===== config.mk =====
export PLATFORM = asap7
export DESIGN_NAME = grid_vga_renderer
export DESIGN_NICKNAME = d
export VERILOG_FILES = /design/src/rtl/vga_pkg.sv /design/src/rtl/vga_timing.sv /design/src/rtl/grid_vga_renderer.sv
export SDC_FILE = /design/constraint.sdc
export NUM_CORES = 1
export LEC_CHECK = 0
export BUFFER_PORTS_ARGS = -buffer_cell BUFx2_ASAP7_75t_R
export CORE_MARGIN = 0.5
export CORE_UTILIZATION = 56
export CORNER = TC
export CTS_BUF_LIST = BUFx16f_ASAP7_75t_R
export CTS_CLUSTER_SIZE = 16
export DETAILED_ROUTE_END_ITERATION = 16
export GPL_ROUTABILITY_DRIVEN = 0
export PLACE_DENSITY = 0.88
export SLEW_MARGIN = 25
export SYNTH_ARGS = -nofsm -noshare
export SYNTH_HDL_FRONTEND = slang
export SYNTH_HIERARCHICAL = 1
export SYNTH_MINIMUM_KEEP_SIZE = 0
export SYNTH_SLANG_ARGS = --single-unit

===== constraint.sdc =====
# times in ps, capacitances in fF
create_clock -name clk_40mhz -period 1780 [get_ports clk_40mhz]
set_clock_uncertainty 10 [all_clocks]
set_input_delay 356 -clock clk_40mhz [delete_from_list [all_inputs] [get_ports clk_40mhz]]
set_output_delay 356 -clock clk_40mhz [all_outputs]
set_load 2 [all_outputs]

===== src/rtl/vga_pkg.sv =====
// ---------------------------------------------------------------------------
// vga_pkg
// Shared timing constants and types for the SVGA 800x600@60 Hz display path
// (40 MHz pixel clock). Counter widths are sized for the longest axis
// (1056 pixel clocks per line).
// ---------------------------------------------------------------------------
package vga_pkg;

    // Horizontal timing, in pixel clocks
    localparam int unsigned H_VISIBLE = 800;
    localparam int unsigned H_FP      = 40;
    localparam int unsigned H_SYNC    = 128;
    localparam int unsigned H_BP      = 88;
    localparam int unsigned H_TOTAL   = H_VISIBLE + H_FP + H_SYNC + H_BP;   // 1056

    // Vertical timing, in lines
    localparam int unsigned V_VISIBLE = 600;
    localparam int unsigned V_FP      = 1;
    localparam int unsigned V_SYNC    = 4;
    localparam int unsigned V_BP      = 23;
    localparam int unsigned V_TOTAL   = V_VISIBLE + V_FP + V_SYNC + V_BP;   // 628

    // Width shared by the raster counters and the cell counters
    localparam int CNT_W = 11;

    typedef logic [11:0]      rgb_t;   // {R[3:0], G[3:0], B[3:0]}
    typedef logic [CNT_W-1:0] cnt_t;

endpackage


===== src/rtl/vga_timing.sv =====
// ---------------------------------------------------------------------------
// vga_timing
// Raster counters and sync decode. h_count runs 0..H_TOT-1 and v_count
// advances each time h_count wraps; both wrap together at the end of frame.
// All outputs are combinational decodes of the current counter values.
//
// Ports
//   clk_40mhz  in   pixel clock
//   reset      in   synchronous, active-high; counters return to (0,0)
//   h_visible  out  h_count inside the active columns
//   v_visible  out  v_count inside the active lines
//   visible    out  both of the above
//   line_end   out  last pixel clock of a line (h_count about to wrap)
//   frame_end  out  last pixel clock of a frame (both counters about to wrap)
//   snap       out  first pixel of the first non-visible line
//   hsync_raw  out  h_count inside the horizontal sync pulse
//   vsync_raw  out  v_count inside the vertical sync pulse
// ---------------------------------------------------------------------------
module vga_timing
    import vga_pkg::*;
#(
    parameter int unsigned H_ACT   = H_VISIBLE,
    parameter int unsigned H_FRONT = H_FP,
    parameter int unsigned H_PULSE = H_SYNC,
    parameter int unsigned H_BACK  = H_BP,
    parameter int unsigned V_ACT   = V_VISIBLE,
    parameter int unsigned V_FRONT = V_FP,
    parameter int unsigned V_PULSE = V_SYNC,
    parameter int unsigned V_BACK  = V_BP
) (
    input  logic clk_40mhz,
    input  logic reset,
    output logic h_visible,
    output logic v_visible,
    output logic visible,
    output logic line_end,
    output logic frame_end,
    output logic snap,
    output logic hsync_raw,
    output logic vsync_raw
);

    localparam int unsigned H_TOT = H_ACT + H_FRONT + H_PULSE + H_BACK;
    localparam int unsigned V_TOT = V_ACT + V_FRONT + V_PULSE + V_BACK;

    cnt_t h_count_q, h_count_d;
    cnt_t v_count_q, v_count_d;

    always_comb begin
        line_end  = (h_count_q == cnt_t'(H_TOT - 1));
        frame_end = line_end && (v_count_q == cnt_t'(V_TOT - 1));

        h_count_d = line_end ? '0 : h_count_q + cnt_t'(1);

        v_count_d = v_count_q;
        if (frame_end) begin
            v_count_d = '0;
        end else if (line_end) begin
            v_count_d = v_count_q + cnt_t'(1);
        end

        h_visible = (h_count_q < cnt_t'(H_ACT));
        v_visible = (v_count_q < cnt_t'(V_ACT));
        visible   = h_visible && v_visible;

        hsync_raw = (h_count_q >= cnt_t'(H_ACT + H_FRONT)) &&
                    (h_count_q <  cnt_t'(H_ACT + H_FRONT + H_PULSE));
        vsync_raw = (v_count_q >= cnt_t'(V_ACT + V_FRONT)) &&
                    (v_count_q <  cnt_t'(V_ACT + V_FRONT + V_PULSE));

        // Start of vertical blanking: the shadow grid may be reloaded here
        // without affecting any visible pixel of the current frame.
        snap = (h_count_q == '0) && (v_count_q == cnt_t'(V_ACT));
    end

    always_ff @(posedge clk_40mhz) begin
        if (reset) begin
            h_count_q <= '0;
            v_count_q <= '0;
        end else begin
            h_count_q <= h_count_d;
            v_count_q <= v_count_d;
        end
    end

endmodule


===== src/rtl/grid_vga_renderer.sv =====
// ---------------------------------------------------------------------------
// grid_vga_renderer
// Display stage for the life grid. The asynchronous grid is resynchronised
// through two register stages, copied into a shadow grid once per frame at
// the start of vertical blanking, and scanned out as square cells of
// CELL_SIZE pixels. Cell coordinates are tracked with incrementing counters
// so no divider is needed.
//
// Ports
//   clk_40mhz   in   pixel clock
//   reset       in   synchronous, active-high
//   grid        in   [HEIGHT-1:0][WIDTH-1:0] live cells, asynchronous source
//   hsync       out  horizontal sync, active-high
//   vsync       out  vertical sync, active-high
//   rgb         out  12-bit colour {R,G,B}
//   frame_done  out  one-cycle pulse after the shadow grid is reloaded
//
// The TIM_* parameters default to 800x600@60 Hz; they exist so the raster
// geometry can be scaled down for short simulations.
// ---------------------------------------------------------------------------
module grid_vga_renderer
    import vga_pkg::*;
#(
    parameter int          WIDTH       = 20,
    parameter int          HEIGHT      = 15,
    parameter int          CELL_SIZE   = 40,
    parameter bit          GRID_LINES  = 1'b1,
    parameter rgb_t        ALIVE_RGB   = 12'hFFF,
    parameter rgb_t        DEAD_RGB    = 12'h000,
    parameter rgb_t        LINE_RGB    = 12'h333,
    parameter int unsigned TIM_H_ACT   = H_VISIBLE,
    parameter int unsigned TIM_H_FRONT = H_FP,
    parameter int unsigned TIM_H_PULSE = H_SYNC,
    parameter int unsigned TIM_H_BACK  = H_BP,
    parameter int unsigned TIM_V_ACT   = V_VISIBLE,
    parameter int unsigned TIM_V_FRONT = V_FP,
    parameter int unsigned TIM_V_PULSE = V_SYNC,
    parameter int unsigned TIM_V_BACK  = V_BP
) (
    input  logic                         clk_40mhz,
    input  logic                         reset,
    input  logic [HEIGHT-1:0][WIDTH-1:0] grid,
    output logic                         hsync,
    output logic                         vsync,
    output rgb_t                         rgb,
    output logic                         frame_done
);

    generate
        if ((WIDTH * CELL_SIZE > int'(TIM_H_ACT)) ||
            (HEIGHT * CELL_SIZE > int'(TIM_V_ACT))) begin : g_geom_check
            $error("grid_vga_renderer: grid does not fit inside the visible area");
        end
    endgenerate

    logic h_visible, v_visible, visible;
    logic line_end, frame_end, snap;
    logic hsync_raw, vsync_raw;

    vga_timing #(
        .H_ACT   (TIM_H_ACT),
        .H_FRONT (TIM_H_FRONT),
        .H_PULSE (TIM_H_PULSE),
        .H_BACK  (TIM_H_BACK),
        .V_ACT   (TIM_V_ACT),
        .V_FRONT (TIM_V_FRONT),
        .V_PULSE (TIM_V_PULSE),
        .V_BACK  (TIM_V_BACK)
    ) u_timing (
        .clk_40mhz (clk_40mhz),
        .reset     (reset),
        .h_visible (h_visible),
        .v_visible (v_visible),
        .visible   (visible),
        .line_end  (line_end),
        .frame_end (frame_end),
        .snap      (snap),
        .hsync_raw (hsync_raw),
        .vsync_raw (vsync_raw)
    );

    logic [HEIGHT-1:0][WIDTH-1:0] grid_meta_q, grid_meta_d;
    logic [HEIGHT-1:0][WIDTH-1:0] grid_sync_q, grid_sync_d;
    logic [HEIGHT-1:0][WIDTH-1:0] shadow_q,    shadow_d;

    cnt_t px_x_q,   px_x_d;
    cnt_t cell_x_q, cell_x_d;
    cnt_t px_y_q,   px_y_d;
    cnt_t cell_y_q, cell_y_d;

    rgb_t rgb_q,        rgb_d;
    logic hsync_q,      hsync_d;
    logic vsync_q,      vsync_d;
    logic frame_done_q, frame_done_d;

    logic in_grid;
    logic cell_alive;

    // Capture and per-frame snapshot. Multi-bit skew between grid bits is
    // harmless because the source changes far slower than a frame.
    always_comb begin
        grid_meta_d = grid;
        grid_sync_d = grid_meta_q;
        shadow_d    = snap ? grid_sync_q : shadow_q;
    end

    // Column position: px_x counts pixels inside a cell, cell_x counts cells.
    // Both are cleared on line_end so they read 0 while h_count is 0.
    always_comb begin
        px_x_d   = px_x_q;
        cell_x_d = cell_x_q;
        if (line_end) begin
            px_x_d   = '0;
            cell_x_d = '0;
        end else if (h_visible) begin
            if (px_x_q == cnt_t'(CELL_SIZE - 1)) begin
                px_x_d   = '0;
                cell_x_d = cell_x_q + cnt_t'(1);
            end else begin
                px_x_d   = px_x_q + cnt_t'(1);
            end
        end
    end

    // Row position: steps once per visible line, cleared at the frame wrap.
    always_comb begin
        px_y_d   = px_y_q;
        cell_y_d = cell_y_q;
        if (frame_end) begin
            px_y_d   = '0;
            cell_y_d = '0;
        end else if (line_end && v_visible) begin
            if (px_y_q == cnt_t'(CELL_SIZE - 1)) begin
                px_y_d   = '0;
                cell_y_d = cell_y_q + cnt_t'(1);
            end else begin
                px_y_d   = px_y_q + cnt_t'(1);
            end
        end
    end

    // Shadow lookup as an explicit compare-select, so an out-of-range cell
    // index simply yields 0 instead of an undefined bit select.
    always_comb begin
        cell_alive = 1'b0;
        for (int r = 0; r < HEIGHT; r++) begin
            for (int c = 0; c < WIDTH; c++) begin
                if ((cell_y_q == cnt_t'(r)) && (cell_x_q == cnt_t'(c))) begin
                    cell_alive = shadow_q[r][c];
                end
            end
        end
    end

    always_comb begin
        in_grid = (cell_x_q < cnt_t'(WIDTH)) && (cell_y_q < cnt_t'(HEIGHT));

        rgb_d = '0;
        if (!visible) begin
            rgb_d = '0;
        end else if (!in_grid) begin
            rgb_d = '0;
        end else if (GRID_LINES && ((px_x_q == '0) || (px_y_q == '0))) begin
            rgb_d = LINE_RGB;
        end else if (cell_alive) begin
            rgb_d = ALIVE_RGB;
        end else begin
            rgb_d = DEAD_RGB;
        end

        // Syncs share the rgb register stage so all three stay aligned.
        hsync_d      = hsync_raw;
        vsync_d      = vsync_raw;
        frame_done_d = snap;
    end

    always_ff @(posedge clk_40mhz) begin
        if (reset) begin
            grid_meta_q  <= '0;
            grid_sync_q  <= '0;
            shadow_q     <= '0;
            px_x_q       <= '0;
            cell_x_q     <= '0;
            px_y_q       <= '0;
            cell_y_q     <= '0;
            rgb_q        <= '0;
            hsync_q      <= 1'b0;
            vsync_q      <= 1'b0;
            frame_done_q <= 1'b0;
        end else begin
            grid_meta_q  <= grid_meta_d;
            grid_sync_q  <= grid_sync_d;
            shadow_q     <= shadow_d;
            px_x_q       <= px_x_d;
            cell_x_q     <= cell_x_d;
            px_y_q       <= px_y_d;
            cell_y_q     <= cell_y_d;
            rgb_q        <= rgb_d;
            hsync_q      <= hsync_d;
            vsync_q      <= vsync_d;
            frame_done_q <= frame_done_d;
        end
    end

    assign rgb        = rgb_q;
    assign hsync      = hsync_q;
    assign vsync      = vsync_q;
    assign frame_done = frame_done_q;

endmodule


After elaboration in Yosys (flattened, before gate mapping) --
Index checks and enable logic that the tools add are counted.
Cells by class: $add $sub $neg 6, order comparisons 8, eq/ne operators 38, muxes and demuxes 304, bitwise logic cells 2, reductions and logical operators 319
Operator list (number):
- $logic_and A1 B1 Y1 | 307
- $mux W1 | 300
- $eq A11 B4 Y1 const B | 15
- $eq A11 B3 Y1 const B | 8
- $add A11 B1 Y11 const B | 6
- $logic_not A11 Y1 | 5
- $eq A11 B2 Y1 const B | 4
- $eq A11 B5 Y1 const B | 4
- $lt A11 B10 Y1 const B | 4
- $eq A11 B1 Y1 const B | 2
- $eq A11 B10 Y1 const B | 2
- $eq A11 B6 Y1 const B | 2
- $ge A11 B10 Y1 const B | 2
- $mux W11 | 2
- $mux W12 | 1
- $eq A11 B11 Y1 const B | 1
- $lt A11 B4 Y1 const B | 1
- $lt A11 B5 Y1 const B | 1
- $mux W10 | 1
- $reduce_and A2 Y1 | 2
- $reduce_or A2 Y1 | 2
- $reduce_or A4 Y1 | 1
- $reduce_or A3 Y1 | 1
- $not A1 Y1 | 2
- $logic_or A1 B1 Y1 | 1
Word-level totals: flip-flop bits (word level) 981, input bits 302, output and inout bits 15, logic and storage cells 733

Longest topological paths before layout --
Gate-level depths: netlist of the first run.
word-level depth 304, mapped depth 33, gate-level depth less buffers 31

Hierarchy --
The synthesis of the first run kept the hierarchy.
By module, submodules not included:
- grid_vga_renderer | times used 1, cells an instance 3307, area an instance 486.389 um^2, sequential area each 276.728 um^2
- vga_timing | times used 1, cells an instance 136, area an instance 17.686 um^2, sequential area each 6.415 um^2

Worst setup path after synthesis of the first run --
No wires, ideal clock.
kind reg-to-reg, start register cell_x_q[5], end register rgb_q[10], in the netlist rgb[10], library setup time 20.1 ps, data arrival time 907.6 ps, data required time 1749.9 ps, slack 842.2 ps, cell stages (with the launch flop) 34, buffers on the path 2, period minus slack after synthesis 937.8 ps, path through DFFHQNx1 -> AND4x1 -> BUFx6f -> AND4x2 -> BUFx6f -> AND2x4 -> AOI221x1 -> OA211x2 -> OA211x2 -> AO221x1 -> AO221x1 -> AO221x1 -> AO21x1 -> AO21x1 -> AO21x1 -> AO221x1 -> AO21x1 -> AO21x1 -> AO32x1 -> AO21x1 -> AO221x1 -> AO221x1 -> AO221x1 -> AO221x1 -> AO21x1 -> AO21x1 -> AO221x1 -> AO21x1 -> AO221x1 -> AO221x1 -> AO32x1 -> AO21x1 -> AOI21x1 -> AND3x2
Between the ends: longest elaborated chain between the ends 303, elaborated cells on any way between the ends 625, those cells by class order compare: 1; eq/ne: 19; mux: 301; bitwise: 1; reduce/logical: 303
Ends and longest elaborated chain:
- start: declaration | line grid_vga_renderer.sv:87 | cnt_t cell_x_q, cell_x_d;
- start signal: assignment | line grid_vga_renderer.sv:195 | cell_x_q <= cell_x_d;
- $logic_not A11 Y1 | line grid_vga_renderer.sv:148 | if ((cell_y_q == cnt_t'(r)) && (cell_x_q == cnt_t'(c))) begin
- $logic_and A1 B1 Y1 | line grid_vga_renderer.sv:148
- $mux W1 (300 in a row) | line grid_vga_renderer.sv:148
- $mux W12 | line grid_vga_renderer.sv:165 | end else if (cell_alive) begin
- end signal: assignment | line grid_vga_renderer.sv:198 | rgb_q <= rgb_d;
- end: declaration | line grid_vga_renderer.sv:91 | rgb_t rgb_q, rgb_d;
Several ways; a longest one is shown, not always the timed one. A chain may end at the register's enable or synchronous reset.

Final worst setup path of the first run --
start register cell_x_q[1], end register rgb_q[10], in the netlist rgb[10]
The elaborated chain is that of the path after synthesis.

==> results of run 1 <==
-- per-stage QoR --
step	area, um2	cells	hold slack [ps]	utilization
global placement	519.8	3818	39.06	0.5850
finish	546.7	3904	32.18	0.6153
detailed placement	520.2	3819	39.08	0.5855
CTS	544.2	3897	31.18	0.6125
floorplan	504.1	3443	38.86	-
global route	546.7	3904	34.38	0.6153
-- path summary, 6_finish.rpt --
| kind | start | endpoint | slack [ps] |
|---|---|---|---|
| worst max-delay path | cell_x_q[1] | rgb[10] | 711 |
| worst min-delay path | grid_meta_q[290] | grid_sync_q[290] | 32 |
| worst max register to register | cell_x_q[1] | rgb[10] | 711 |
| worst min register to register | grid_meta_q[290] | grid_sync_q[290] | 32 |
-- final cells by class --
| class | instances | area, um2 |
|---|---|---|
| Fill cell | 3752 | 341.8 |
| Sequential cell | 971 | 283.1 |
| Multi-Input combinational cell | 1908 | 189.2 |
| Timing Repair Buffer | 337 | 27.66 |
| Clock buffer | 72 | 23.09 |
| Inverter | 334 | 14.65 |
| Tap cell | 276 | 8.048 |
| Clock inverter | 6 | 0.9331 |
-- logic make-up after synthesis --
family                    count (synthesis)
AOI/OAI and AO/OA                       646
xor gates and xnor gates                 18
buffers and inverters                   564
DFF                                     971
and+or+nand+nor                        1244
-- metal layers --
layer  track usage  vias up
M7       0.0004616        -
M6       0.0005259        2
M5         0.04249        6
M4         0.03432      503
M3          0.2450     2585
M2          0.2858    15630
M1               -    11600
-- placed cells by master (no fill, tap or decap), types with 3 or more instances in the layout --
cell type,netlist,routed
AND2x2,362,362
AND3x1,85,85
AND4x1,17,17
AND5x1,5,5
AO21x1,71,71
AO221x1,35,35
AO222x2,6,6
AO32x1,35,35
AOI21x1,7,7
AOI221x1,11,11
AOI22x1,32,32
BUFx16f,0,72
BUFx2,221,315
BUFx24,0,6
BUFx3,4,6
BUFx6f,5,8
DFFHQNx1,971,971
INVx1,334,334
INVx8,0,3
NAND2x1,370,370
NOR2x1,310,309
OA211x2,352,352
OA21x2,63,63
OA222x2,6,6
OAI21x1,23,23
OR2x2,16,16
OR3x1,57,57
OR4x1,9,9
OR5x1,5,5
XNOR2x2,5,5
XOR2x2,13,13
-- flip-flops by register name, summed over array words and instances (netlist names) --
register / count
vsync: 1
cell_y_q: 11
shadow_q: 300
grid_sync_q: 300
grid_meta_q: 300
frame_done: 1
px_x_q: 11
rgb: 2
u_timing/v_count_q: 11
hsync: 1
px_y_q: 11
u_timing/h_count_q: 11
cell_x_q: 11
-- power groups by stage --
stage	logic (uW)	clock network, uW	registers, uW
final	43.7	503	674
after detailed placement	43.3	0	691
after global routing	45.9	522	674
after global placement	42.9	0	691
after floorplan	30.0	0	690
after CTS	43.5	503	675
==> results.json, run 1 <==
{
  "internal_power_uw": 967.6,
  "final_max_slew_viol_count": 0,
  "track_usage": 0.1239,
  "n_antenna_cell": 0,
  "pwr-share-seq": 0.552,
  "io_pins": 317,
  "synth_compound_gate_area_share": 0.1512,
  "die_w_um": 31.00,
  "p_per_area_mw_per_mm2": 2233,
  "synth_comb_area_leader": "simple AND/OR/NAND/NOR gates",
  "synth_flop_cell": "DFFHQNx1",
  "worstSetupStartpointType": "register",
  "core_um2": 888.5,
  "drc": 0,
  "setup_slack_ps": 711.4,
  "p_comb_frac": 0.036,
  "routed.top_layer": "M7",
  "postSynthAreaPerCell_um2": 0.1464,
  "place.port_buffers": 316,
  "wl_m2_mm": 3.568,
  "syn_area_um2": 504.1,
  "synthTopCellsByArea": "DFFHQNx1 (56%), OA211x2 (8.1%), NAND2x1 (6.4%)",
  "pre_cts_ws_ps": 745.5,
  "synthCells": 3443,
  "arrival_ps": 1126,
  "cts_sinks": 971,
  "yosys-top-cells-count": "DFFHQNx1 (971), NAND2x1 (370), AND2x2 (362)",
  "critical_path_class": "register to register",
  "wl_per_cell_um": 2.617,
  "tns_ps": 0,
  "synth_top_cell_area_share": 0.5617,
  "rows": 110,
  "cts_setup_buffers": 0,
  "die_y_um": 31.00,
  "overflow": 0,
  "ys_ff_latch": 971,
  "holdPathStages": 1,
  "place_hpwl_mm": 7.213,
  "status": "finished, final reports clean",
  "dr_wl_m4_mm": 1.264,
  "initial_core_util": 0.5673,
  "switching_share": 0.2068,
  "drt-total-wl_mm": 10.22,
  "path_depth": 30,
  "clock-root-buffer": "BUFx16f",
  "fin_nets": 3924,
  "hp-class": "register to register",
  "fmaxAchievable_ghz": 0.9358,
  "period_minus_slack_ps": 1069,
  "leakagePower_uw": 0.5165,
  "netSwitchingPower_uw": 252.4,
  "synthesis.nets": 3745,
  "area_growth_pct": 8.460,
  "max-cap-violations": 0,
  "design.die.area_um2": 961.1,
  "clockPowerShare": 0.412,
  "viasPerCell": 7.767,
  "synth_adder_area_share": 0,
  "worstMarginPinSlew_ps": 262.3,
  "relSlewSlack": 0.1804,
  "h-tree-depth": 3,
  "endpoint_kind": "register",
  "cts_tree": "done",
  "clk_pin_slew_ps": 15,
  "synth_top_cell_by_area": "DFFHQNx1",
  "grt_first_pass_wirelength_mm": 15.02,
  "worstSkewPairLatency_ps": 88,
  "setup_viol": 0,
  "cp_max_fo": 18,
  "yosys_warnings": 33,
  "layout-drive-gt1-share": 0.3437,
  "slowest_delay_ps": 101,
  "yosysUniqueCellTypes": 38,
  "ir_worst_vdd_mv": 1.265,
  "fin_crit_sh": 0.6003,
  "synthXorXnorAreaFrac": 0.005727,
  "worstPathRequired_ps": 1837,
  "finalPower_uw": 1221,
  "yosysSeqAreaShare": 0.5617,
  "drtAntennaViolNets": 0,
  "worst_path_most_repeated_cell": "AO221x1",
  "grt_max_degree": 176,
  "rsz0062_at_grt": "false",
  "drt-pass1-iter-count": 7,
  "vias": 30320,
  "cp_slowest_cell": "DFFHQNx1",
  "drt_iter0_drc": 1094,
  "synthSimpleGateAreaFrac": 0.2183,
  "grt_pass1_vias": 27550,
  "hold_viol": 0,
  "yosysMostFrequentCell": "DFFHQNx1",
  "rr_worst_depth": 30,
  "cts_buffer_depth": 3,
  "hold_buffers": 0,
  "path_buf_inv": 1,
  "cts.repair.resized": 0,
  "critPathTopFamily": "compound AO/OA/AOI/OAI gates",
  "dr_wl_m3_mm": 4.846,
  "cts-buffers-inserted": 70,
  "async_flop_share": 0
}
Note: power is estimated with default switching activity, not from simulation.
==> inputs of run 2 (changes only) <==
Clock period 1780 ps to 1100 ps, I/O delays scaled along.
==> run 2 against run 1 <==
Net effect:
- sequential power increased by 62%
- clock-buffer cell count decreased by 1
- worst setup slack got worse by 660 ps
- critical endpoint unchanged
- largest power group unchanged
- highest routed layer unchanged
==> results.json, run 2 (synthesized netlist as in run 1, its figures left out) <==
{
  "area_growth_pct": 8.709,
  "h-tree-depth": 3,
  "slowest_delay_ps": 88,
  "worst_path_most_repeated_cell": "AO221x1",
  "status": "finished, final reports clean",
  "final_common_cell": "DFFHQNx1",
  "cts.repair.resized": 0,
  "grt_max_degree": 184,
  "wl_per_cell_um": 2.611,
  "r2r_start": "cell_x_q[5]",
  "critPathLaunch": "cell_x_q[5]",
  "clock-root-buffer": "BUFx16f",
  "final_max_slew_viol_count": 0,
  "hold_buffers": 0,
  "hold_viol": 0,
  "place.port_buffers": 316,
  "fill_cells": 3720,
  "cts_setup_buffers": 0,
  "rsz0062_at_grt": "false",
  "tns_ps": 0,
  "layout-drive-gt1-share": 0.3447,
  "gr-usage-m3": 0.2449,
  "vias": 30120,
  "leakagePower_uw": 0.5189,
  "core_um2": 888.5,
  "top_usage_layer": "M2",
  "drt_iter0_drc": 1210,
  "fin_crit_sh": 0.9575,
  "dpl_cell_area_um2": 520.5,
  "cp_slowest_cell": "AND4x1",
  "final_cell_area_um2": 548.0,
  "track_usage": 0.1236,
  "drtAntennaViolNets": 0,
  "worstPathRequired_ps": 1158,
  "relSlewSlack": 0.1831,
  "period_minus_slack_ps": 1053,
  "place_hpwl_mm": 7.255,
  "fin_cells": 3911,
  "cp_max_fo": 14,
  "die_y_um": 31.00,
  "max-cap-violations": 0,
  "drt-pass1-iter-count": 4,
  "drc": 0,
  "dp.cells": 3825,
  "p_per_area_mw_per_mm2": 3593,
  "ir_worst_vdd_mv": 1.681,
  "design.die.area_um2": 961.1,
  "hp-class": "register to register",
  "endpoint_kind": "register",
  "cts_tree": "done",
  "worstHoldStart": "grid_meta_q[11]",
  "cts-buffers-inserted": 70,
  "grt_pass1_vias": 27260,
  "worstSkewPairLatency_ps": 89,
  "initial_core_util": 0.5673,
  "gr-usage-m2": 0.2889,
  "final_cell_mix": "DFFHQNx1 (971), NAND2x1 (370), AND2x2 (362)",
  "overflow": 0,
  "gr-usage-m4": 0.03523,
  "arrival_ps": 1111,
  "drt-total-wl_mm": 10.21,
  "critical_path_class": "register to register",
  "viasPerCell": 7.702,
  "grt_first_pass_wirelength_mm": 14.95,
  "worstSetupStartpointType": "register",
  "cts_buffer_depth": 3,
  "rows": 110,
  "cts_sinks": 971,
  "setup_viol": 0,
  "worstMarginPinSlew_ps": 261.4,
  "fmaxAchievable_ghz": 0.9494,
  "n_antenna_cell": 0,
  "die_w_um": 31.00,
  "clk_pin_slew_ps": 13,
  "largestRegisters": "grid_meta_q (300), grid_sync_q (300), shadow_q (300)",
  "fin_nets": 3931,
  "io_pins": 317
}
-- run 2: cell count changes in the layout (fill, tap and decap cells not counted) --
cell,delta
BUFx6f,-2
BUFx24,+2
BUFx3,+6
INVx3,-1
BUFx16f,-1
INVx2,+1
INVx1,+1
INVx8,-1
BUFx10,+1
CKINVDCx11,+1
-- run 2: final timing paths --
path                      to  slack, ps  cells after the start
max                  rgb[10]         47                     31
max reg2reg          rgb[10]         47                     31
min          grid_sync_q[11]         31                      1
min reg2reg  grid_sync_q[11]         31                      1
-- run 2: power by group --
| group | internal, uW | switching, uW |
|---|---|---|
| logic | 38.1 | 32.7 |
| registers | 1080 | 14.9 |
| clock network | 447 | 360 |
-- run 2: layout make-up --
cell class,instances,area (um2),share of cell area
clock buffers,71,22.77,0.04156
clock inverters,7,1.196,0.002182
inverters,334,14.65,0.02674
multi-input cells,1908,189.2,0.3453
flip-flops and latches,971,283.1,0.5167
well taps,276,8.048,0.01469
repair buffers,344,28.97,0.05287
-- run 2: per-stage QoR --
stage               hold slack (ps)  total power (uW)  utilization  setup WS (ps)
floorplan                     38.86              1164            -          162.2
global placement              39.10              1187       0.5858          75.46
detailed placement            39.08              1188       0.5858          71.13
CTS                           31.95              1971       0.6128          65.62
global route                  33.21              2003       0.6167          31.89
finish                        31.25              1969       0.6167          46.71
-- run 2: routing by layer --
layer	wire, um	part of all wire	up-vias
M1	-	-	11610
M2	3617	0.35	15620
M3	4848	0.47	2394
M4	1247	0.12	467
M5	477	0.047	25
M6	16	0.0016	4
M7	4	0.00039	-
-- run 2: critical path, delay by kind of cell (launching register included) --
| family | cells | cell delay, ps |
|---|---|---|
| AND/OR/NAND/NOR | 4 | 231 |
| flip-flops | 1 | 63 |
| AO/OA/AOI/OAI | 27 | 724 |
==> inputs of run 3 (changes only) <==
Settings changed: CELL_PAD_IN_SITES_DETAIL_PLACEMENT from default to 1, CELL_PAD_IN_SITES_GLOBAL_PLACEMENT from default to 1, CORE_UTILIZATION 56 to 49, CTS_BUF_LIST BUFx16f_ASAP7_75t_R to BUFx8_ASAP7_75t_R BUFx16f_ASAP7_75t_R, PLACE_DENSITY 0.88 to 0.93.
==> run 3 against run 2 <==
Net effect:
- wire length up 12%
- largest cell class unchanged
- final cell count up 0.59%
- sequential share of layout area down 0.18 points
- sequential power about the same
- critical path type unchanged
- worst setup slack worse by 17 ps
- highest routed layer unchanged
- non-clock buffer count up 2
- worst hold slack worse by 2.4 ps
==> results.json, run 3 (synthesized netlist as in run 1, its figures left out) <==
{
  "final_cell_mix": "DFFHQNx1 (971), NAND2x1 (370), AND2x2 (362)",
  "die_y_um": 33.07,
  "hold_viol": 0,
  "track_usage": 0.1208,
  "finalPower_uw": 1966,
  "ir_worst_vdd_mv": 1.897,
  "hold_buffers": 0,
  "grt_pass1_vias": 28730,
  "min_to": "grid_sync_q[190]",
  "dpl_cell_area_um2": 521.5,
  "overflow": 0,
  "tns_ps": 0,
  "final_max_slew_viol_count": 0,
  "drt-total-wl_mm": 11.40,
  "critPathTopFamily": "compound AO/OA/AOI/OAI gates",
  "leakagePower_uw": 0.5195,
  "viasPerCell": 7.806,
  "hp-class": "register to register",
  "status": "finished, final reports clean",
  "drtAntennaViolNets": 0,
  "period_minus_slack_ps": 1070,
  "area_growth_pct": 9.079,
  "drc": 0,
  "cp_slowest_cell": "AND4x1",
  "drt_iter0_drc": 1130,
  "vias": 30710,
  "setup_slack_ps": 29.65,
  "io_pins": 317,
  "fmaxAchievable_ghz": 0.9343,
  "worst_path_most_repeated_cell": "AO221x1",
  "cp_max_fo": 14,
  "critical_path_class": "register to register",
  "max-cap-violations": 0,
  "design.die.area_mm2": 0.001094,
  "place_hpwl_mm": 8.048,
  "drt-pass1-iter-count": 5,
  "h-tree-depth": 3,
  "clk_pin_slew_ps": 15,
  "die_w_um": 33.07,
  "relSlewSlack": 0.1382,
  "place.port_buffers": 316,
  "timing.rr.end": "rgb[10]",
  "layout-drive-gt1-share": 0.3458,
  "fin_nets": 3933,
  "grt_first_pass_wirelength_mm": 16.55,
  "clock-root-buffer": "BUFx8",
  "endpoint_kind": "register",
  "rr_worst_depth": 31,
  "cts_setup_buffers": 0,
  "r2r_slack_ps": 30,
  "cts-buffers-inserted": 70,
  "dp.cells": 3844,
  "cts_sinks": 971,
  "setup_viol": 0,
  "fin_crit_sh": 0.9730,
  "p_per_area_mw_per_mm2": 3575,
  "path_buf_inv": 0,
  "arrival_ps": 1145,
  "n_antenna_cell": 0,
  "final_cell_area_um2": 549.8,
  "grt_max_degree": 217,
  "worstMarginPinSlew_ps": 275.8,
  "cts_buffer_depth": 3,
  "worstSkewPairLatency_ps": 107,
  "rsz0062_at_grt": "false",
  "core_mm2": 0.001020,
  "holdPathStages": 1,
  "worstPathRequired_ps": 1175,
  "cts.repair.resized": 0,
  "largestRegisters": "grid_meta_q (300), grid_sync_q (300), shadow_q (300)",
  "slowest_delay_ps": 90,
  "wl_per_cell_um": 2.897,
  "final_common_cell": "DFFHQNx1",
  "r2r_start": "cell_x_q[5]",
  "initial_core_util": 0.4941,
  "worstSetupStartpointType": "register",
  "rows": 118,
  "fin_cells": 3934,
  "cts_tree": "done",
  "worstHoldStart": "grid_meta_q[190]",
  "pre_cts_ws_ps": 59.27
}
## run 3: cell count changes in the layout (fill, tap and decap cells not counted), sizes merged
cell | before | now
CKINVDC | 2 | 4
INV | 339 | 335
BUF | 415 | 420
## run 3: how the worst max path moves through the flow
stage	endpoint	start	cells past startpoint
2_1_floorplan	rgb[10]	cell_x_q[5]	33
3_3_place_gp	rgb[10]	cell_x_q[5]	31
3_5_place_dp	rgb[10]	cell_x_q[5]	31
4_1_cts	rgb[10]	cell_x_q[5]	31
5_1_grt	rgb[10]	cell_x_q[5]	31
6_report	rgb[10]	cell_x_q[5]	31
## run 3: metal layers
layer	global-route usage	up-vias	wire, um
M1	-	11620	-
M6	0	2	9
M4	0.03294	470	1177
M3	0.2459	2149	5605
M2	0.2723	16460	4061
M7	0.0007562	-	8
M5	0.03932	11	535
## run 3: area by class of cell
class                           instances  area, um2
Inverter                              334      14.65
Tap cell                              296      8.631
Clock buffer                           74      22.28
Multi-Input combinational cell       1908      189.2
Sequential cell                       971      283.1
Clock inverter                          5      1.866
Fill cell                            6139      470.4
Timing Repair Buffer                  346      30.08
## run 3: through the flow
step / hold slack, ps / util
2_1_floorplan: 38.86 / -
5_1_grt: 30.32 / 0.5389
3_5_place_dp: 39.30 / 0.5111
6_report: 28.87 / 0.5389
4_1_cts: 30.70 / 0.5348
3_3_place_gp: 39.03 / 0.5107
## run 3: report_power, final
group	internal [uW]	total (uW)	leakage, uW	switching, uW
sequential	1070	1090	0.217	15.4
combinational	39.3	73.2	0.266	33.6
clock	435	802	0.0368	367
total	1550	1970	0.520	416
